**config.mk**
```make
export PLATFORM = asap7
export DESIGN_NAME = wb_multi_adapter
export DESIGN_NICKNAME = d
export VERILOG_FILES = /design/src/rtl/wb_multi_adapter.sv
export SDC_FILE = /design/constraint.sdc
export NUM_CORES = 1
export LEC_CHECK = 0
export ABC_AREA = 1
export BUFFER_PORTS_ARGS = -buffer_cell BUFx2_ASAP7_75t_R
export CAP_MARGIN = 20
export CORE_UTILIZATION = 35
export CORNER = BC
export CTS_CLUSTER_SIZE = 40
export DETAILED_ROUTE_END_ITERATION = 12
export SYNTH_ARGS = -nofsm -noshare
export SYNTH_HDL_FRONTEND = slang
export SYNTH_SLANG_ARGS = --single-unit
```
**constraint.sdc**
```tcl
# times in ps, capacitances in fF
create_clock -name clk_i -period 230 [get_ports clk_i]
set_input_delay 0 -clock clk_i [delete_from_list [all_inputs] [get_ports clk_i]]
set_output_delay 0 -clock clk_i [all_outputs]
set_load 5 [all_outputs]
```
**src/rtl/wb_multi_adapter.sv**
```systemverilog
// Multi-channel memory-request arbiter onto a pipelined Wishbone B4 master.
// One transaction in flight; fixed or round-robin grant; optional watchdog.
module wb_multi_adapter #(
  parameter int NUM_PORTS  = 2,
  parameter int ADDR_WIDTH = 32,
  parameter int DATA_WIDTH = 32,
  parameter int ARB_MODE   = 0,
  parameter int TIMEOUT    = 0,
  localparam int SEL_WIDTH = DATA_WIDTH / 8
) (
  input  logic                            clk_i,
  input  logic                            rst_i,
  input  logic [NUM_PORTS-1:0]            mem_read,
  input  logic [NUM_PORTS-1:0]            mem_write,
  input  logic [NUM_PORTS*ADDR_WIDTH-1:0] mem_addr,
  input  logic [NUM_PORTS*SEL_WIDTH-1:0]  mem_byte_en,
  input  logic [NUM_PORTS*DATA_WIDTH-1:0] mem_wdata,
  output logic [DATA_WIDTH-1:0]           mem_rdata,
  output logic [NUM_PORTS-1:0]            mem_ready,
  output logic [NUM_PORTS-1:0]            mem_err,
  output logic                            wb_cyc_o,
  output logic                            wb_stb_o,
  input  logic                            wb_stall_i,
  output logic                            wb_we_o,
  output logic [ADDR_WIDTH-1:0]           wb_adr_o,
  output logic [SEL_WIDTH-1:0]            wb_sel_o,
  output logic [DATA_WIDTH-1:0]           wb_dat_o,
  input  logic [DATA_WIDTH-1:0]           wb_dat_i,
  input  logic                            wb_ack_i,
  input  logic                            wb_err_i
);
  localparam int IW = (NUM_PORTS > 1) ? $clog2(NUM_PORTS) : 1;
  localparam int CW = $clog2(TIMEOUT + 2);

  typedef enum logic [1:0] {IDLE, REQ, WAIT, DONE} state_t;

  state_t                state_q, state_d;
  logic [IW-1:0]         gnt_q, gnt_d, last_q, last_d, pick;
  logic [CW-1:0]         cnt_q, cnt_d;
  logic                  we_q, we_d, eflag_q, eflag_d;
  logic                  cyc_q, cyc_d, stb_q, stb_d;
  logic [ADDR_WIDTH-1:0] adr_q, adr_d;
  logic [SEL_WIDTH-1:0]  sel_q, sel_d;
  logic [DATA_WIDTH-1:0] dat_q, dat_d, rdata_q, rdata_d;
  logic [NUM_PORTS-1:0]  req, rdy_q, rdy_d, err_q, err_d;
  logic                  fin, expired;

  assign req = mem_read | mem_write;

  // Round-robin search starts one past the last grant and wraps.
  always_comb begin : arb
    int idx;
    pick = '0;
    idx  = 0;
    if (ARB_MODE == 0) begin
      for (int i = NUM_PORTS - 1; i >= 0; i--)
        if (req[i]) pick = IW'(i);
    end else begin
      for (int k = NUM_PORTS - 1; k >= 0; k--) begin
        idx = int'(last_q) + 1 + k;
        if (idx >= NUM_PORTS) idx = idx - NUM_PORTS;
        if (req[idx]) pick = IW'(idx);
      end
    end
  end

  always_comb begin
    state_d = state_q;
    gnt_d   = gnt_q;
    last_d  = last_q;
    cnt_d   = '0;
    we_d    = we_q;
    adr_d   = adr_q;
    sel_d   = sel_q;
    dat_d   = dat_q;
    eflag_d = eflag_q;
    rdata_d = rdata_q;
    fin     = 1'b0;
    expired = (TIMEOUT > 0) && (cnt_q == CW'(TIMEOUT - 1));
    unique case (state_q)
      IDLE: begin
        if (|req) begin
          gnt_d   = pick;
          last_d  = pick;
          we_d    = mem_write[pick];
          adr_d   = mem_addr[pick*ADDR_WIDTH +: ADDR_WIDTH];
          sel_d   = mem_byte_en[pick*SEL_WIDTH +: SEL_WIDTH];
          dat_d   = mem_write[pick] ?
                    mem_wdata[pick*DATA_WIDTH +: DATA_WIDTH] : '0;
          eflag_d = 1'b0;
          state_d = REQ;
        end
      end
      REQ, WAIT: begin
        cnt_d = cnt_q + 1'b1;
        if (state_q == WAIT || !wb_stall_i) begin
          if (wb_ack_i || wb_err_i) fin = 1'b1;
          else if (state_q == REQ) state_d = WAIT;
        end
        if (fin) begin
          state_d = DONE;
          eflag_d = wb_err_i;
          if (wb_ack_i && !wb_err_i && !we_q) rdata_d = wb_dat_i;
        end else if (expired) begin
          state_d = DONE;
          eflag_d = 1'b1;
        end
      end
      DONE:    state_d = IDLE;
      default: state_d = IDLE;
    endcase
    cyc_d = (state_d == REQ) || (state_d == WAIT);
    stb_d = (state_d == REQ);
    rdy_d = '0;
    err_d = '0;
    if (state_d == DONE) begin
      rdy_d[gnt_d] = 1'b1;
      err_d[gnt_d] = eflag_d;
    end
  end

  always_ff @(posedge clk_i or posedge rst_i) begin
    if (rst_i) begin
      state_q <= IDLE;
      gnt_q   <= '0;
      last_q  <= IW'(NUM_PORTS - 1);
      cnt_q   <= '0;
      we_q    <= 1'b0;
      adr_q   <= '0;
      sel_q   <= '0;
      dat_q   <= '0;
      eflag_q <= 1'b0;
      rdata_q <= '0;
      cyc_q   <= 1'b0;
      stb_q   <= 1'b0;
      rdy_q   <= '0;
      err_q   <= '0;
    end else begin
      state_q <= state_d;
      gnt_q   <= gnt_d;
      last_q  <= last_d;
      cnt_q   <= cnt_d;
      we_q    <= we_d;
      adr_q   <= adr_d;
      sel_q   <= sel_d;
      dat_q   <= dat_d;
      eflag_q <= eflag_d;
      rdata_q <= rdata_d;
      cyc_q   <= cyc_d;
      stb_q   <= stb_d;
      rdy_q   <= rdy_d;
      err_q   <= err_d;
    end
  end

  assign wb_cyc_o  = cyc_q;
  assign wb_stb_o  = stb_q;
  assign wb_we_o   = we_q;
  assign wb_adr_o  = adr_q;
  assign wb_sel_o  = sel_q;
  assign wb_dat_o  = dat_q;
  assign mem_rdata = rdata_q;
  assign mem_ready = rdy_q;
  assign mem_err   = err_q;
endmodule

```
**asap7_excerpts/config.mk**
```make
# Excerpt of asap7/config.mk
# The design's config.mk overrides what is set with ?=.
export DONT_USE_CELLS          = *x1p*_ASAP7* *xp*_ASAP7*
export DONT_USE_CELLS          += SDF* ICG*
export IO_PLACER_H             ?= M4
export IO_PLACER_V             ?= M5
export PLACE_DENSITY ?= 0.60
export MIN_ROUTING_LAYER       ?= M2
export MIN_CLK_ROUTING_LAYER   ?= M4
export MAX_ROUTING_LAYER       ?= M7
```
**asap7_excerpts/tech.lef**
```lef
# Excerpt of asap7/lef/asap7_tech_1x_201209.lef
LAYER M1
  TYPE ROUTING ;
  DIRECTION VERTICAL ;
  PITCH 0.036 ;
  WIDTH 0.018 ;
END M1
LAYER M2
  TYPE ROUTING ;
  DIRECTION HORIZONTAL ;
  WIDTH 0.018 ;
  PITCH 0.045 0.036 ;
END M2
LAYER M3
  TYPE ROUTING ;
  DIRECTION VERTICAL ;
  PITCH 0.036 ;
  WIDTH 0.018 ;
END M3
LAYER M4
  TYPE ROUTING ;
  DIRECTION HORIZONTAL ;
  PITCH 0.048 ;
  WIDTH 0.024 ;
END M4
LAYER M5
  TYPE ROUTING ;
  DIRECTION VERTICAL ;
  PITCH 0.048 ;
  WIDTH 0.024 ;
END M5
LAYER M6
  TYPE ROUTING ;
  DIRECTION HORIZONTAL ;
  PITCH 0.064 ;
  WIDTH 0.032 ;
END M6
LAYER M7
  TYPE ROUTING ;
  DIRECTION VERTICAL ;
  PITCH 0.064 ;
  WIDTH 0.032 ;
  TYPE ROUTING ;
  DIRECTION VERTICAL ;
END M7
# Excerpt of asap7/lef/asap7sc7p5t_28_R_1x_220121a.lef
SITE asap7sc7p5t
  CLASS CORE ;
  SIZE 0.054 BY 0.270 ;
END asap7sc7p5t
```
**asap7_excerpts/setRC.tcl**
```tcl
# Excerpt of asap7/setRC.tcl
# Resistance in kohm and capacitance in fF, per um of wire. Final timing uses extracted values instead.
set_layer_rc -layer M2 -resistance 4.62311E-02 -capacitance 1.84542E-01
set_layer_rc -layer M3 -resistance 3.63251E-02 -capacitance 1.53955E-01
set_layer_rc -layer M4 -resistance 2.03083E-02 -capacitance 1.89434E-01
set_layer_rc -layer M5 -resistance 1.93005E-02 -capacitance 1.71593E-01
set_layer_rc -layer M6 -resistance 1.18619E-02 -capacitance 1.76146E-01
set_layer_rc -layer M7 -resistance 1.25311E-02 -capacitance 1.47030E-01
set_wire_rc -signal -resistance 3.23151E-02 -capacitance 1.73323E-01
set_wire_rc -clock -resistance 5.13971E-02 -capacitance 1.44549E-01
```
**asap7_excerpts/cells.lib**
```liberty
/* Parts of the Liberty data used for synthesis and timing (excerpt, values as in the source). It
   holds, for a selection of cell families, the type with the most instances after synthesis of the
   first run. It also covers part of the worst setup path after layout of the first run. Some of
   that path's arcs have their delay table, with only the index points near the path's slews and
   loads. Of an arc's conditions, only those that set its delay on the path are kept. The other
   tables are samples, cut to their first index points. Units and nominal conditions, the same in
   each file, are given once. Everything else is left out. */
/* asap7/lib/NLDM/asap7sc7p5t_AO_RVT_FF_nldm_211120.lib.gz */
library (asap7sc7p5t_AO_RVT_FF_nldm_211120) {
  delay_model : table_lookup;
  capacitive_load_unit (1,ff);
  leakage_power_unit : "1pW";
  time_unit : "1ps";
  voltage_unit : "1V";
  nom_temperature : 0;
  nom_voltage : 0.77;
  operating_conditions (PVT_0P77V_0C) {
    process : 1;
    temperature : 0;
    voltage : 0.77;
  }
  lu_table_template (delay_template_7x7_x1) {
    variable_1 : input_net_transition;
    variable_2 : total_output_net_capacitance;
  }
  cell (AOI21x1_ASAP7_75t_R) {
    area : 0.11664;
    pin (Y) {
      direction : output;
      function : "(!A1 * !B) + (!A2 * !B)";
      timing () {
        related_pin : "B";
        timing_sense : negative_unate;
        timing_type : combinational;
        when : "(A1 * !A2)";
        cell_rise (delay_template_7x7_x1) {
          index_1 ("10, 20, 40");
          index_2 ("5.76, 11.52, 23.04");
          values ( \
            "22.0752, 36.696, 65.8836", \
            "25.2913, 39.8242, 68.9943", \
            "31.6689, 46.3363, 75.462" \
          );
        }
      }
    }
    pin (A1) {
      direction : input;
      capacitance : 1.23979;
      rise_capacitance : 1.22328;
      fall_capacitance : 1.23979;
    }
    pin (A2) {
      direction : input;
      capacitance : 1.08977;
      rise_capacitance : 1.08884;
      fall_capacitance : 1.08977;
    }
    pin (B) {
      direction : input;
      capacitance : 1.24162;
      rise_capacitance : 1.24162;
      fall_capacitance : 1.23913;
    }
  }
}
/* asap7/lib/NLDM/asap7sc7p5t_INVBUF_RVT_FF_nldm_220122.lib.gz */
library (asap7sc7p5t_INVBUF_RVT_FF_nldm_211120) {
  lu_table_template (delay_template_7x7_x1) {
    variable_1 : input_net_transition;
    variable_2 : total_output_net_capacitance;
  }
  cell (BUFx24_ASAP7_75t_R) {
    area : 0.4374;
    pin (Y) {
      direction : output;
      function : "A";
      timing () {
        related_pin : "A";
        timing_sense : positive_unate;
        timing_type : combinational;
        cell_rise (delay_template_7x7_x1) {
          index_1 ("40, 80");
          index_2 ("46.08, 92.16");
          values ( \
            "33.5996, 41.4029", \
            "40.4219, 48.2804" \
          );
        }
      }
    }
    pin (A) {
      direction : input;
      capacitance : 2.60735;
      rise_capacitance : 2.60735;
      fall_capacitance : 2.60404;
    }
  }
  cell (INVx1_ASAP7_75t_R) {
    area : 0.04374;
    leakage_power () {
      value : 32.6162;
    }
    pin (Y) {
      direction : output;
      function : "!A";
    }
    pin (A) {
      direction : input;
      capacitance : 0.683716;
      rise_capacitance : 0.683678;
      fall_capacitance : 0.683716;
    }
  }
}
/* asap7/lib/NLDM/asap7sc7p5t_OA_RVT_FF_nldm_211120.lib.gz */
library (asap7sc7p5t_OA_RVT_FF_nldm_211120) {
  lu_table_template (delay_template_7x7_x1) {
    variable_1 : input_net_transition;
    variable_2 : total_output_net_capacitance;
  }
  cell (OAI21x1_ASAP7_75t_R) {
    area : 0.11664;
    leakage_power () {
      value : 91.5746;
    }
    pin (Y) {
      direction : output;
      function : "(!A1 * !A2) + (!B)";
    }
    pin (A1) {
      direction : input;
      capacitance : 1.23921;
      rise_capacitance : 1.23921;
      fall_capacitance : 1.22492;
    }
    pin (A2) {
      direction : input;
      capacitance : 1.07892;
      rise_capacitance : 1.07761;
      fall_capacitance : 1.07892;
    }
    pin (B) {
      direction : input;
      capacitance : 1.37889;
      rise_capacitance : 1.37827;
      fall_capacitance : 1.37889;
    }
  }
  cell (OAI22x1_ASAP7_75t_R) {
    area : 0.1458;
    pin (Y) {
      direction : output;
      function : "(!A1 * !A2) + (!B1 * !B2)";
      timing () {
        related_pin : "A1";
        timing_sense : negative_unate;
        timing_type : combinational;
        when : "(!A2 * B1 * !B2)";
        cell_rise (delay_template_7x7_x1) {
          index_1 ("20, 40, 80");
          index_2 ("0.72, 1.44, 2.88");
          values ( \
            "10.1124, 12.4475, 16.6244", \
            "12.5621, 15.3655, 20.2324", \
            "16.2439, 19.7248, 25.7067" \
          );
        }
      }
    }
    pin (A1) {
      direction : input;
      capacitance : 1.19764;
      rise_capacitance : 1.18129;
      fall_capacitance : 1.19764;
    }
    pin (A2) {
      direction : input;
      capacitance : 1.33519;
      rise_capacitance : 1.33519;
      fall_capacitance : 1.33423;
    }
    pin (B1) {
      direction : input;
      capacitance : 1.10439;
      rise_capacitance : 1.10301;
      fall_capacitance : 1.10439;
    }
    pin (B2) {
      direction : input;
      capacitance : 1.24926;
      rise_capacitance : 1.24926;
      fall_capacitance : 1.23281;
    }
  }
}
/* asap7/lib/NLDM/asap7sc7p5t_SEQ_RVT_FF_nldm_220123.lib */
library (asap7sc7p5t_SEQ_RVT_FF_nldm_220123) {
  lu_table_template (delay_template_7x7) {
    variable_1 : input_net_transition;
    variable_2 : total_output_net_capacitance;
  }
  power_lut_template (passive_power_template_7x1) {
    variable_1 : input_transition_time;
  }
  cell (DFFASRHQNx1_ASAP7_75t_R) {
    area : 0.37908;
    leakage_power () {
      value : 190.671;
    }
    pin (QN) {
      direction : output;
      function : "IQN";
      timing () {
        related_pin : "CLK";
        timing_sense : non_unate;
        timing_type : rising_edge;
        cell_rise (delay_template_7x7) {
          index_1 ("20, 40, 80");
          index_2 ("1.44, 2.88, 5.76, 11.52");
          values ( \
            "44.7092, 50.5411, 60.2201, 76.7139", \
            "48.6359, 54.4694, 64.1477, 80.6348", \
            "53.786, 59.6159, 69.2883, 85.7843" \
          );
        }
      }
    }
    pin (CLK) {
      direction : input;
      capacitance : 0.503152;
      rise_capacitance : 0.503152;
      fall_capacitance : 0.502958;
      internal_power () {
        when : "(!D * !RESETN * !SETN * !QN)";
        rise_power (passive_power_template_7x1) {
          index_1 ("5, 10");
          values ( \
            "0.3345, 0.32966" \
          );
        }
      }
    }
    pin (D) {
      direction : input;
      capacitance : 0.623429;
      rise_capacitance : 0.623429;
      fall_capacitance : 0.620511;
    }
    pin (RESETN) {
      direction : input;
      capacitance : 0.802909;
      rise_capacitance : 0.802909;
      fall_capacitance : 0.800303;
    }
    pin (SETN) {
      direction : input;
      capacitance : 1.16446;
      rise_capacitance : 1.16211;
      fall_capacitance : 1.16446;
    }
    ff (IQN,IQNN) {
      clear : "!SETN";
      clocked_on : "CLK";
      next_state : "!D";
      preset : "!RESETN";
    }
  }
}
```
### Use of the excerpt's cells after synthesis of the first run

Instances and area:

| cell | number | area (µm²) |
|---|---|---|
| OAI21x1 | 136 | 15.863 |
| INVx1 | 113 | 4.943 |
| DFFASRHQNx1 | 110 | 41.699 |
| OAI22x1 | 36 | 5.249 |
| AOI21x1 | 2 | 0.233 |
| other types (20) | 238 | 25.355 |
| all cells | 635 | 93.341 |

### Worst setup path after layout of the first run, arc by arc

With extracted wires. A load is pins plus wire; the timer also models wire resistance, so a delay can differ from the table's value at that load.

| launch | value |
|---|---|
| kind | reg2reg |
| clock arrival at the launching flip-flop | 49.1 ps |

Arc by arc:

| cell | pins | edges | input wire delay (ps) | input slew (ps) | load capacitance (fF) | arc delay (ps) |
|---|---|---|---|---|---|---|
| DFFASRHQNx1 | CLK -> QN | rise -> rise | 0.0 | 21.7 | 4.65 | 56.7 |
| NAND2x1 | B -> Y | rise -> fall | 0.2 | 39.0 | 2.13 | 14.5 |
| AOI21x1 | B -> Y | fall -> rise | 0.2 | 19.6 | 7.95 | 30.3 |
| BUFx24 | A -> Y | rise -> rise | 0.5 | 53.0 | 71.40 | 31.8 |
| OAI21x1 | B -> Y | rise -> fall | 27.9 | 92.5 | 1.26 | 18.4 |
| OAI22x1 | A1 -> Y | fall -> rise | 0.1 | 23.8 | 0.78 | 10.8 |
| BUFx2 | A -> Y | rise -> rise | 0.1 | 29.3 | 0.87 | 17.9 |

| end of the path | value |
|---|---|
| arrival time | 258.5 ps |
| data required time | 266.7 ps |
| slack | 8.2 ps |

==> metrics.md, run 1 <==
| Metric | Value |
|---|---|
| Final setup violation count | `0` |
| Hold Vio Cnt, Final | `35` |
| CTS tree | `done` |
| FP Rows | `60` |
| Seq cells post-synth | `110` |
| Comb power frac | `between 60 and 70%` |
| Internal power | `between 0.002 and 0.003 W` |
| CTS buffer count | `9` |
| CTS clk-pin slew, worst paths | `22 ps` |
| Worst Skew | `about 3 ps` |
| Worst r2r src | `state_q[1]` |
| Yosys top cell area share | `between 40 and 50%` |
| Routed wire per std cell | `1.68 um` |
| Drt drc | `0` |
| Setup Fix Bufs, Post-CTS | `0` |
| Clock Path Buffers | `2` |
| WL final | `about 2700 um` |
| Sw Share | `46.5%` |
| Sequential Power Share | `between 20% and 30%` |
| Flop-to-flop setup slack | `around 8.2 ps` |
| Synth area leaders | `DFFASRHQNx1 45%, OAI21x1 17%, NAND2x1 5.6%, OAI22x1 5.6%, INVx1 5.3%` |
| R2R Path End | `wb_adr_o[8]` |
| RSZ-0062 raised after global routing | `false` |
| Max-cap viol count | `0` |
| DR WL M4 | `roughly 290 um` |
| Worst Path Max Fanout | `50` |
| Drt pass-1 iters | `4` |
| Die area | `~340 sq um` |
| Crit path launch type | `flop` |
| Hold WC Path Type | `input pin to flop` |
| Vias/cell | `5.72` |
| Synth cell types | `25` |
| Clock share of power | `between 7 and 8%` |
| Depth of the CTS H-tree | `3` |
| First-pass GRT wire length | `3900 um` |
| Worst hold slack | `-36.1 ps` |
| Via count | `between 9k and 10k` |
| I/O Pins | `284` |
| Max IR drop VDD | `roughly 14 mV` |
| DR WL M3 | `1330 um` |
| Clk sinks | `110` |
| Area Growth Syn to Fin | `70.2%` |
| Pre-CTS setup slack | `between 40 and 50 ps` |
| Measured slew at the worst slew-check pin | `128 ps` |
| Antenna Nets Post-Route | `0` |
| Tmin final | `around 220 ps` |
| Violated checks | `negative hold slack` |
| Pin count of the biggest net entering global routing | `52` |
| FF-to-FF path depth | `6` |
| Sw Pwr | `roughly 0.0023 W` |
| Synth area leader | `DFFASRHQNx1` |
| Initial Util | `a little over a third` |
| Critical path startpoint | `state_q[1]` |
| Share of layout cells above drive strength 1 | `between 50% and 60%` |
| Status | `complete, but fails checks` |
| Setup ws final | `slightly above 8 ps` |
| Post-Route Setup TNS | `0 ps` |
| Yosys warns | `1` |
| Die X-Extent | `approximately 18 um` |
| Root Buffer | `BUFx4` |
| Slew Limit Fails | `0` |
| PD cells | `between 30000 and 40000 nW/um^2` |
| Die H | `approximately 18 um` |
| M2 WL | `975 um` |
| Critical Path End Type | `flop` |
| Placed cell area | `between 100 and 150 sq um` |
| Worst path arrival time | `around 260 ps` |
| Mapped Area | `93.3 sq um` |
| GR Util All Layers | `8.89%` |
| Leakage | `a little under 80 nW` |
| GPL Wtd Cong | `approximately 0.54` |
| Setup crit end | `wb_adr_o[8]` |
| HPWL Detailed | `1770 um` |
| Crit Path Category | `flop to flop` |
| Post-synthesis area per instance | `0.147 sq um` |
| Final period util | `96.4%` |
| # fillers | `around 1.4k` |
| Initial drt markers | `159` |
| Total power | `slightly below 0.005 W` |
| Clock latency on the worst-skew pair | `a little under 50 ps` |
| Count of buffers from port buffering | `between 200 and 300` |
| Max Freq | `4510 MHz` |
| Final design area excluding fillers | `159 sq um` |
| CP required | `between 200 and 300 ps` |
| Post-synthesis cell count | `roughly 640` |
| Gr ovfl total | `0` |
| ANT cells | `0` |
| Sequential-to-total area share from yosys stat | `44.7%` |
| Vias in the first global route | `approximately 7.8k` |
| Worst slew margin | `60.1%` |
| Final net count | `1693` |
| CORE AREA | `263 sq um` |
[critical path: stages (launching register included)]
cell and delay (ps):
DFFASRHQNx1 57, NAND2x1 14, AOI21x1 30, BUFx24 32, OAI21x1 18, OAI22x1 11
BUFx2 18
[flip-flops by register name, indices dropped and copies added (netlist names)]
register and count:
wb_sel_o 4, mem_ready 2, mem_rdata 32, mem_err 2, gnt_q 1, wb_we_o 1
wb_cyc_o 1, wb_adr_o 32, state_q 2, wb_stb_o 1, wb_dat_o 32
[cells in the mapped netlist, drive strengths merged]
master       n
AO21        35
NAND3       34
INV        120
OAI21      136
BUF         44
OAI22       36
XOR2         1
AOI21        2
NOR2        43
NAND2       70
AND3         1
NOR3         1
DFFASRHQN  110
AND2         1
TIEHI        1
[area by class of cell]
cell class / count / area [sq um] / share of cell area, %
sequential: 110 / 41.7 / 26.3
inverter: 120 / 5.38 / 3.39
multi-input combinational: 360 / 42.1 / 26.5
timing repair buffer: 805 / 60.0 / 37.8
clock inverter: 4 / 0.306 / 0.193
clock buffer: 10 / 0.991 / 0.624
tap: 120 / 3.50 / 2.20
tie: 110 / 4.81 / 3.03
[layout by cell type (no fill, tap or decap)]
cell type      n
NAND2x2       10
INVx4          1
OAI21x1      136
AO21x1        35
AND3x2         1
DFFASRHQNx1  110
NAND3x1       25
BUFx3          7
NOR3x1         1
INVx2          7
INVx3          4
AND2x2         1
NAND2x1       60
AOI21x1        2
TIEHIx1      110
OAI22x1       36
NOR2x2         2
NOR2x1        41
XOR2x2         1
BUFx24         1
INVx1        112
BUFx4          9
NAND3x2        9
BUFx2        786
BUFx6f        12
[power groups by stage]
stage	clock, W	combinational [W]	sequential (W)
after global placement	0	0.00256	0.00135
after global routing	0.000375	0.00328	0.00135
after CTS	0.000358	0.00288	0.00133
final	0.000349	0.00316	0.00133
after floorplan	0	0.00199	0.00134
after detailed placement	0	0.00256	0.00135
[metrics by stage]
stage / std cells / util, %
after global placement: 1123 / 45.9
final: 1639 / 60.3
after global routing: 1639 / 60.3
after detailed placement: 1123 / 45.9
after floorplan: 744 / -
after CTS: 1365 / 52.7
[repair_timing]
action                    in CTS  in global routing
hold endpoints to repair     130                125
resized for setup              0                  0
hold buffers                 228                274
[metal layers]
metal  global-route usage (%)  share of wire (%)  vias up
M7                          0                  0        -
M6                          0                  0        0
M5                       3.56                5.6        0
M4                       3.39                 10      170
M3                       16.7                 48      615
M2                       20.3                 35     4928
M1                          -                  -     3666
[worst min path at each step]
stage / from / end / slack [ps] / cells past startpoint
after floorplan: mem_addr[32] / wb_adr_o[0] / 2 / 2
after global placement: mem_addr[50] / wb_adr_o[18] / 15 / 3
after detailed placement: mem_byte_en[5] / wb_sel_o[1] / 15 / 3
after CTS: wb_dat_i[13] / mem_rdata[13] / -40 / 3
after global routing: mem_addr[0] / wb_adr_o[0] / -39 / 3
final: mem_addr[0] / wb_adr_o[0] / -36 / 3
[cells by family (layout without fill, tap and decap cells)]
group | Yosys count | after routing | share of synthesized area (%)
flip-flops | 110 | 110 | 44.7
buffers and inverters | 164 | 939 | 10.2
XOR/XNOR | 1 | 1 | 0.172
other | 1 | 110 | 0.0469
AO/OA/AOI/OAI | 209 | 209 | 26.1
AND/OR/NAND/NOR | 150 | 150 | 18.8
Power figures use the tool's default switching activity.
==> inputs of run 2 (changes only) <==
--- a/config.mk
+++ b/config.mk
@@ -8,10 +8,11 @@
 export ABC_AREA = 1
 export BUFFER_PORTS_ARGS = -buffer_cell BUFx2_ASAP7_75t_R
 export CAP_MARGIN = 20
-export CORE_UTILIZATION = 35
+export CORE_UTILIZATION = 51
 export CORNER = BC
 export CTS_CLUSTER_SIZE = 40
 export DETAILED_ROUTE_END_ITERATION = 12
+export PLACE_DENSITY = 0.8
 export SYNTH_ARGS = -nofsm -noshare
 export SYNTH_HDL_FRONTEND = slang
 export SYNTH_SLANG_ARGS = --single-unit
==> metrics.md, run 2 (same netlist as run 1, synthesis figures left out) <==
| Metric | Value |
|---|---|
| # fillers | `between 500 and 600` |
| Tmin final | `between 200 and 250 ps` |
| CP required | `about 270 ps` |
| Die H | `15.5 um` |
| Total power | `0.00508 W` |
| Buf/Inv on CP | `3` |
| Crit Path Category | `flop to flop` |
| CP peak stage delay | `between 40 and 50 ps` |
| Final setup violation count | `0` |
| FF-to-FF path depth | `7` |
| GR Util All Layers | `approximately an eighth` |
| CTS resizes | `0` |
| Root Buffer | `BUFx4` |
| Die X-Extent | `roughly 16 um` |
| Hold Vio Cnt, Final | `39` |
| Clock share of power | `slightly below 9%` |
| Worst slew margin | `between 50% and 60%` |
| First-pass GRT wire length | `approximately 4000 um` |
| Internal power | `0.00270 W` |
| Via count | `roughly 10k` |
| Worst Path Max Fanout | `76` |
| Clock latency on the worst-skew pair | `between 40 and 50 ps` |
| Commonest non-fill, non-tap cell in the layout | `BUFx2` |
| Comb power frac | `roughly two thirds` |
| Max IR drop VDD | `12.4 mV` |
| Gr ovfl total | `0` |
| Slew Limit Fails | `0` |
| GPL Wtd Cong | `approximately 0.57` |
| CP max stage cell | `DFFASRHQNx1` |
| Final design area excluding fillers | `around 160 sq um` |
| Vias/cell | `6.37` |
| Initial drt markers | `approximately 230` |
| ANT cells | `0` |
| Final net count | `between 1.5k and 2k` |
| CTS tree | `done` |
| Final cell count without fillers | `between 1.5k and 2k` |
| CTS buffer count | `9` |
| Multi-input logic area | `roughly 42 sq um` |
| Initial Util | `a little over half` |
| Worst Skew | `3.03 ps` |
| Status | `complete, but fails checks` |
| Most frequent cells in the layout | `777 x BUFx2, 136 x OAI21x1, 112 x INVx1, 110 x DFFASRHQNx1, 110 x TIEHIx1` |
| Clk sinks | `110` |
| Share of layout cells above drive strength 1 | `a little under three fifths` |
| Drt drc | `0` |
| Worst path top cell family by delay | `buffers and inverters` |
| Max-cap viol count | `0` |
| Measured slew at the worst slew-check pin | `roughly 140 ps` |
| Sequential Power Share | `about a quarter` |
| FP Rows | `49` |
| Hold path cells | `4` |
| Area Growth Syn to Fin | `69.8%` |
| Cell count along the critical path | `7` |
| Die area | `241 sq um` |
| Top cell by count, worst path | `BUFx2` |
| Depth of the CTS H-tree | `3` |
| Max Freq | `between 4000 and 5000 MHz` |
| HPWL Detailed | `around 1700 um` |
| Count of buffers from port buffering | `roughly 280` |
| Clock Path Buffers | `2` |
| Sw Pwr | `0.00238 W` |
| Worst hold slack | `-23.0 ps` |
| Hold WC Path Type | `input pin to flop` |
| PD cells | `about 32000 nW/um^2` |
| CTS clk-pin slew, worst paths | `about 23 ps` |
| Sw Share | `46.8%` |
| Violated checks | `negative hold slack` |
| I/O Pins | `roughly 280` |
| CORE AREA | `179 sq um` |
| WL final | `3450 um` |
| Pin count of the biggest net entering global routing | `77` |
| Critical Path End Type | `flop` |
| Placed cells | `between 1k and 1.5k` |
| Routed wire per std cell | `2.14 um` |
| Drt pass-1 iters | `6` |
| Vias in the first global route | `~8.1k` |
| Crit path launch type | `flop` |
| Final period util | `99.4%` |
| Placed cell area | `approximately 120 sq um` |
| Leakage | `approximately 79 nW` |
| Worst path arrival time | `around 270 ps` |
| Antenna Nets Post-Route | `0` |
| Register area | `about 42 sq um` |
| Cell-by-cell trace of the critical path | `NAND2x1, AOI21x1, BUFx24, OAI21x1, BUFx2, OAI22x1, BUFx2` |
## run 2: cell types whose count changed in the layout (fill, tap and decap cells not counted), sizes merged
cell	delta
INV	-1
BUF	-2
## run 2: path summary, 6_finish.rpt
kind	endpoint	slack [ps]	from
max	wb_sel_o[3]	1	state_q[0]
min reg2reg	wb_we_o	42	wb_we_o
max in group asynchronous	wb_dat_o[12]	152	rst_i
min	wb_adr_o[13]	-23	mem_addr[13]
max reg2reg	wb_sel_o[3]	1	state_q[0]
min in group asynchronous	mem_rdata[19]	0	rst_i
## run 2: final cells by class
cell class	count	area share [%]
Timing Repair Buffer	800	37.6
Clock buffer	13	1.06
Inverter	120	3.39
Clock inverter	3	0.175
Sequential cell	110	26.3
Multi-Input combinational cell	360	26.6
Tap cell	98	1.80
Tie cell	110	3.04
## run 2: per-stage QoR
step	utilization (%)	setup slack, ps	hold slack [ps]	setup TNS (ps)
2_1_floorplan	-	27.0	1.99	0
3_3_place_gp	67.3	39.6	14.8	0
3_5_place_dp	67.3	37.7	15.0	0
4_1_cts	77.6	13.9	-39.4	0
5_1_grt	88.7	-4.20	-25.5	-13.2
6_report	88.7	1.30	-23.0	0
## run 2: what timing repair did
item                                    4_1_cts  5_1_grt
setup buffers                                 0        3
hold buffers                                224      270
endpoints found under the setup margin        0       19
endpoints found under the hold margin       143      135
## run 2: layer usage
layer / up-vias / track usage (%) / routed length, um
M3: 1027 / 24.6 / 1830
M4: 220 / 4.27 / 460
M7: - / 0 / 0
M5: 4 / 5.90 / 233
M6: 2 / 0 / 1
M1: 3657 / - / -
M2: 5378 / 27.2 / 924
## run 2: power by group through the flow
stage	Clock (W)	Sequential, W	Combinational [W]
after floorplan	0	0.00134	0.00199
after global placement	0	0.00135	0.00254
after detailed placement	0	0.00135	0.00256
after CTS	0.000437	0.00133	0.00286
after global routing	0.000460	0.00136	0.00338
final	0.000443	0.00135	0.00329
## run 2: worst register-to-register path: stages (launching register included)
cell,delay [ps]
DFFASRHQNx1,50
NAND2x1,12
AOI21x1,18
BUFx24,27
OAI21x1,57
BUFx2,20
OAI22x1,12
BUFx2,21
==> inputs of run 3 (changes only) <==
--- a/config.mk
+++ b/config.mk
@@ -7,12 +7,13 @@
 export LEC_CHECK = 0
 export ABC_AREA = 1
 export BUFFER_PORTS_ARGS = -buffer_cell BUFx2_ASAP7_75t_R
-export CAP_MARGIN = 20
+export CAP_MARGIN = 10
 export CORE_UTILIZATION = 51
 export CORNER = BC
 export CTS_CLUSTER_SIZE = 40
 export DETAILED_ROUTE_END_ITERATION = 12
 export PLACE_DENSITY = 0.8
+export RECOVER_POWER = 25
 export SYNTH_ARGS = -nofsm -noshare
 export SYNTH_HDL_FRONTEND = slang
 export SYNTH_SLANG_ARGS = --single-unit
==> metrics.md, run 3 (same netlist as run 1, synthesis figures left out) <==
| Metric | Value |
|---|---|
| CP required | `around 270 ps` |
| Initial drt markers | `214` |
| Most frequent cells in the layout | `779 x BUFx2, 136 x OAI21x1, 113 x INVx1, 110 x DFFASRHQNx1, 110 x TIEHIx1` |
| Placed cell area | `120 sq um` |
| Vias in the first global route | `~8k` |
| Clock latency on the worst-skew pair | `50 ps` |
| Worst hold slack | `-23.2 ps` |
| Worst Skew | `3.09 ps` |
| Commonest non-fill, non-tap cell in the layout | `BUFx2` |
| Measured slew at the worst slew-check pin | `255 ps` |
| R2R Path End | `wb_sel_o[3]` |
| Worst path arrival time | `about 270 ps` |
| Final design area excluding fillers | `about 160 sq um` |
| Worst Path Max Fanout | `76` |
| Gr ovfl total | `0` |
| Clock Path Buffers | `2` |
| Violated checks | `negative hold slack, negative setup slack` |
| Critical Path End Type | `flop` |
| Area Growth Syn to Fin | `69.7%` |
| Crit path launch type | `flop` |
| CTS tree | `done` |
| GPL Wtd Cong | `~0.57` |
| Clk sinks | `110` |
| Depth of the CTS H-tree | `3` |
| CTS clk-pin slew, worst paths | `about 23 ps` |
| Max IR drop VDD | `~12 mV` |
| Max-cap viol count | `0` |
| Hold path cells | `4` |
| Initial Util | `about 52%` |
| Slew Limit Fails | `0` |
| Die X-Extent | `roughly 16 um` |
| Die area | `241 sq um` |
| Worst slew margin | `about a fifth` |
| Count of buffers from port buffering | `283` |
| Hold Vio Cnt, Final | `39` |
| I/O Pins | `about 280` |
| Final net count | `between 1.5k and 2k` |
| Final period util | `102%` |
| Die H | `around 16 um` |
| FP Rows | `49` |
| Hold WC Path Type | `input pin to flop` |
| Antenna Nets Post-Route | `0` |
| Drt pass-1 iters | `4` |
| Pin count of the biggest net entering global routing | `77` |
| Crit Path Category | `flop to flop` |
| Final setup violation count | `1` |
| GR Util All Layers | `between 10% and 20%` |
| FF-to-FF path depth | `7` |
| Share of layout cells above drive strength 1 | `a little under three fifths` |
| Hold endpoint | `wb_adr_o[13]` |
| CORE AREA | `~180 sq um` |
| Pre-CTS setup slack | `roughly 38 ps` |
| ANT cells | `0` |
| Setup ws final | `-4.89 ps` |
| Tmin final | `about 230 ps` |
| Flop-to-flop setup slack | `-5 ps` |
| Leakage | `between 70 and 80 nW` |
| Max Freq | `about 4300 MHz` |
| CTS resizes | `0` |
| Worst r2r src | `state_q[0]` |
| PD cells | `~32000 nW/um^2` |
| CTS buffer count | `9` |
| Total power | `~0.005 W` |
| Drt drc | `0` |
| Via count | `~10k` |
| HPWL Detailed | `~1700 um` |
| First-pass GRT wire length | `3950 um` |
| Status | `complete, but fails checks` |
| Vias/cell | `6.35` |
| Root Buffer | `BUFx4` |
| Hold path start | `mem_addr[13]` |
| WL final | `approximately 3400 um` |
| Routed wire per std cell | `around 2.1 um` |
## run 3: cell types whose count changed in the layout (fill, tap and decap cells not counted)
cell / before / now
BUFx2: 777 / 779
BUFx3: 11 / 10
BUFx6f: 11 / 10
INVx1: 112 / 113
INVx2: 7 / 6
## run 3: worst max-delay path by stage
stage / start / cells after the start / slack [ps] / endpoint
final: state_q[0] / 7 / -5 / wb_sel_o[3]
after global routing: state_q[1] / 9 / -4 / mem_rdata[25]
after detailed placement: state_q[1] / 6 / 38 / mem_err[1]
after CTS: state_q[1] / 8 / 14 / mem_rdata[20]
after global placement: state_q[1] / 6 / 40 / mem_err[1]
after floorplan: rst_i / 1 / 27 / gnt_q
## run 3: per-stage QoR
stage                     TNS [ps]  instances  hold WS (ps)  util, %
after global placement           0       1101          14.8     67.3
after floorplan                  0        744          1.99        -
after CTS                        0       1341         -39.4     77.6
final                        -4.89       1614         -23.2     88.7
after global routing         -13.2       1614         -25.5     88.7
after detailed placement         0       1101          15.0     67.3
## run 3: where the power goes
group          switching [W]  internal, W
clock network       0.000252     0.000192
registers           0.000183      0.00117
logic                0.00194      0.00135
total                0.00238      0.00271
## run 3: metal layers
layer | GRT usage [%] | up-vias | wire (um)
M7 | 0 | - | 0
M6 | 0 | 2 | 0
M5 | 5.90 | 2 | 238
M4 | 4.27 | 226 | 453
M3 | 24.6 | 1014 | 1830
M2 | 27.2 | 5353 | 927
M1 | - | 3657 | -
## run 3: critical path, stage by stage, from the launching register on
cell and delay [ps]:
DFFASRHQNx1 50, NAND2x1 12, AOI21x1 18, BUFx24 26
OAI21x1 18, BUFx2 21, OAI22x1 11, BUFx2 21
## run 3: area by class of cell
type	count	area, sq um
Clock buffer	13	1.68
Clock inverter	3	0.277
Fill cell	569	20.2
Inverter	120	5.37
Multi-Input combinational cell	360	42.1
Sequential cell	110	41.7
Tap cell	98	2.86
Tie cell	110	4.81
Timing Repair Buffer	800	59.6
## run 3: timing repair
action	CTS	global route
setup buffers	0	3
hold endpoints to repair	143	135
setup endpoints to repair	0	19
hold buffers	224	270
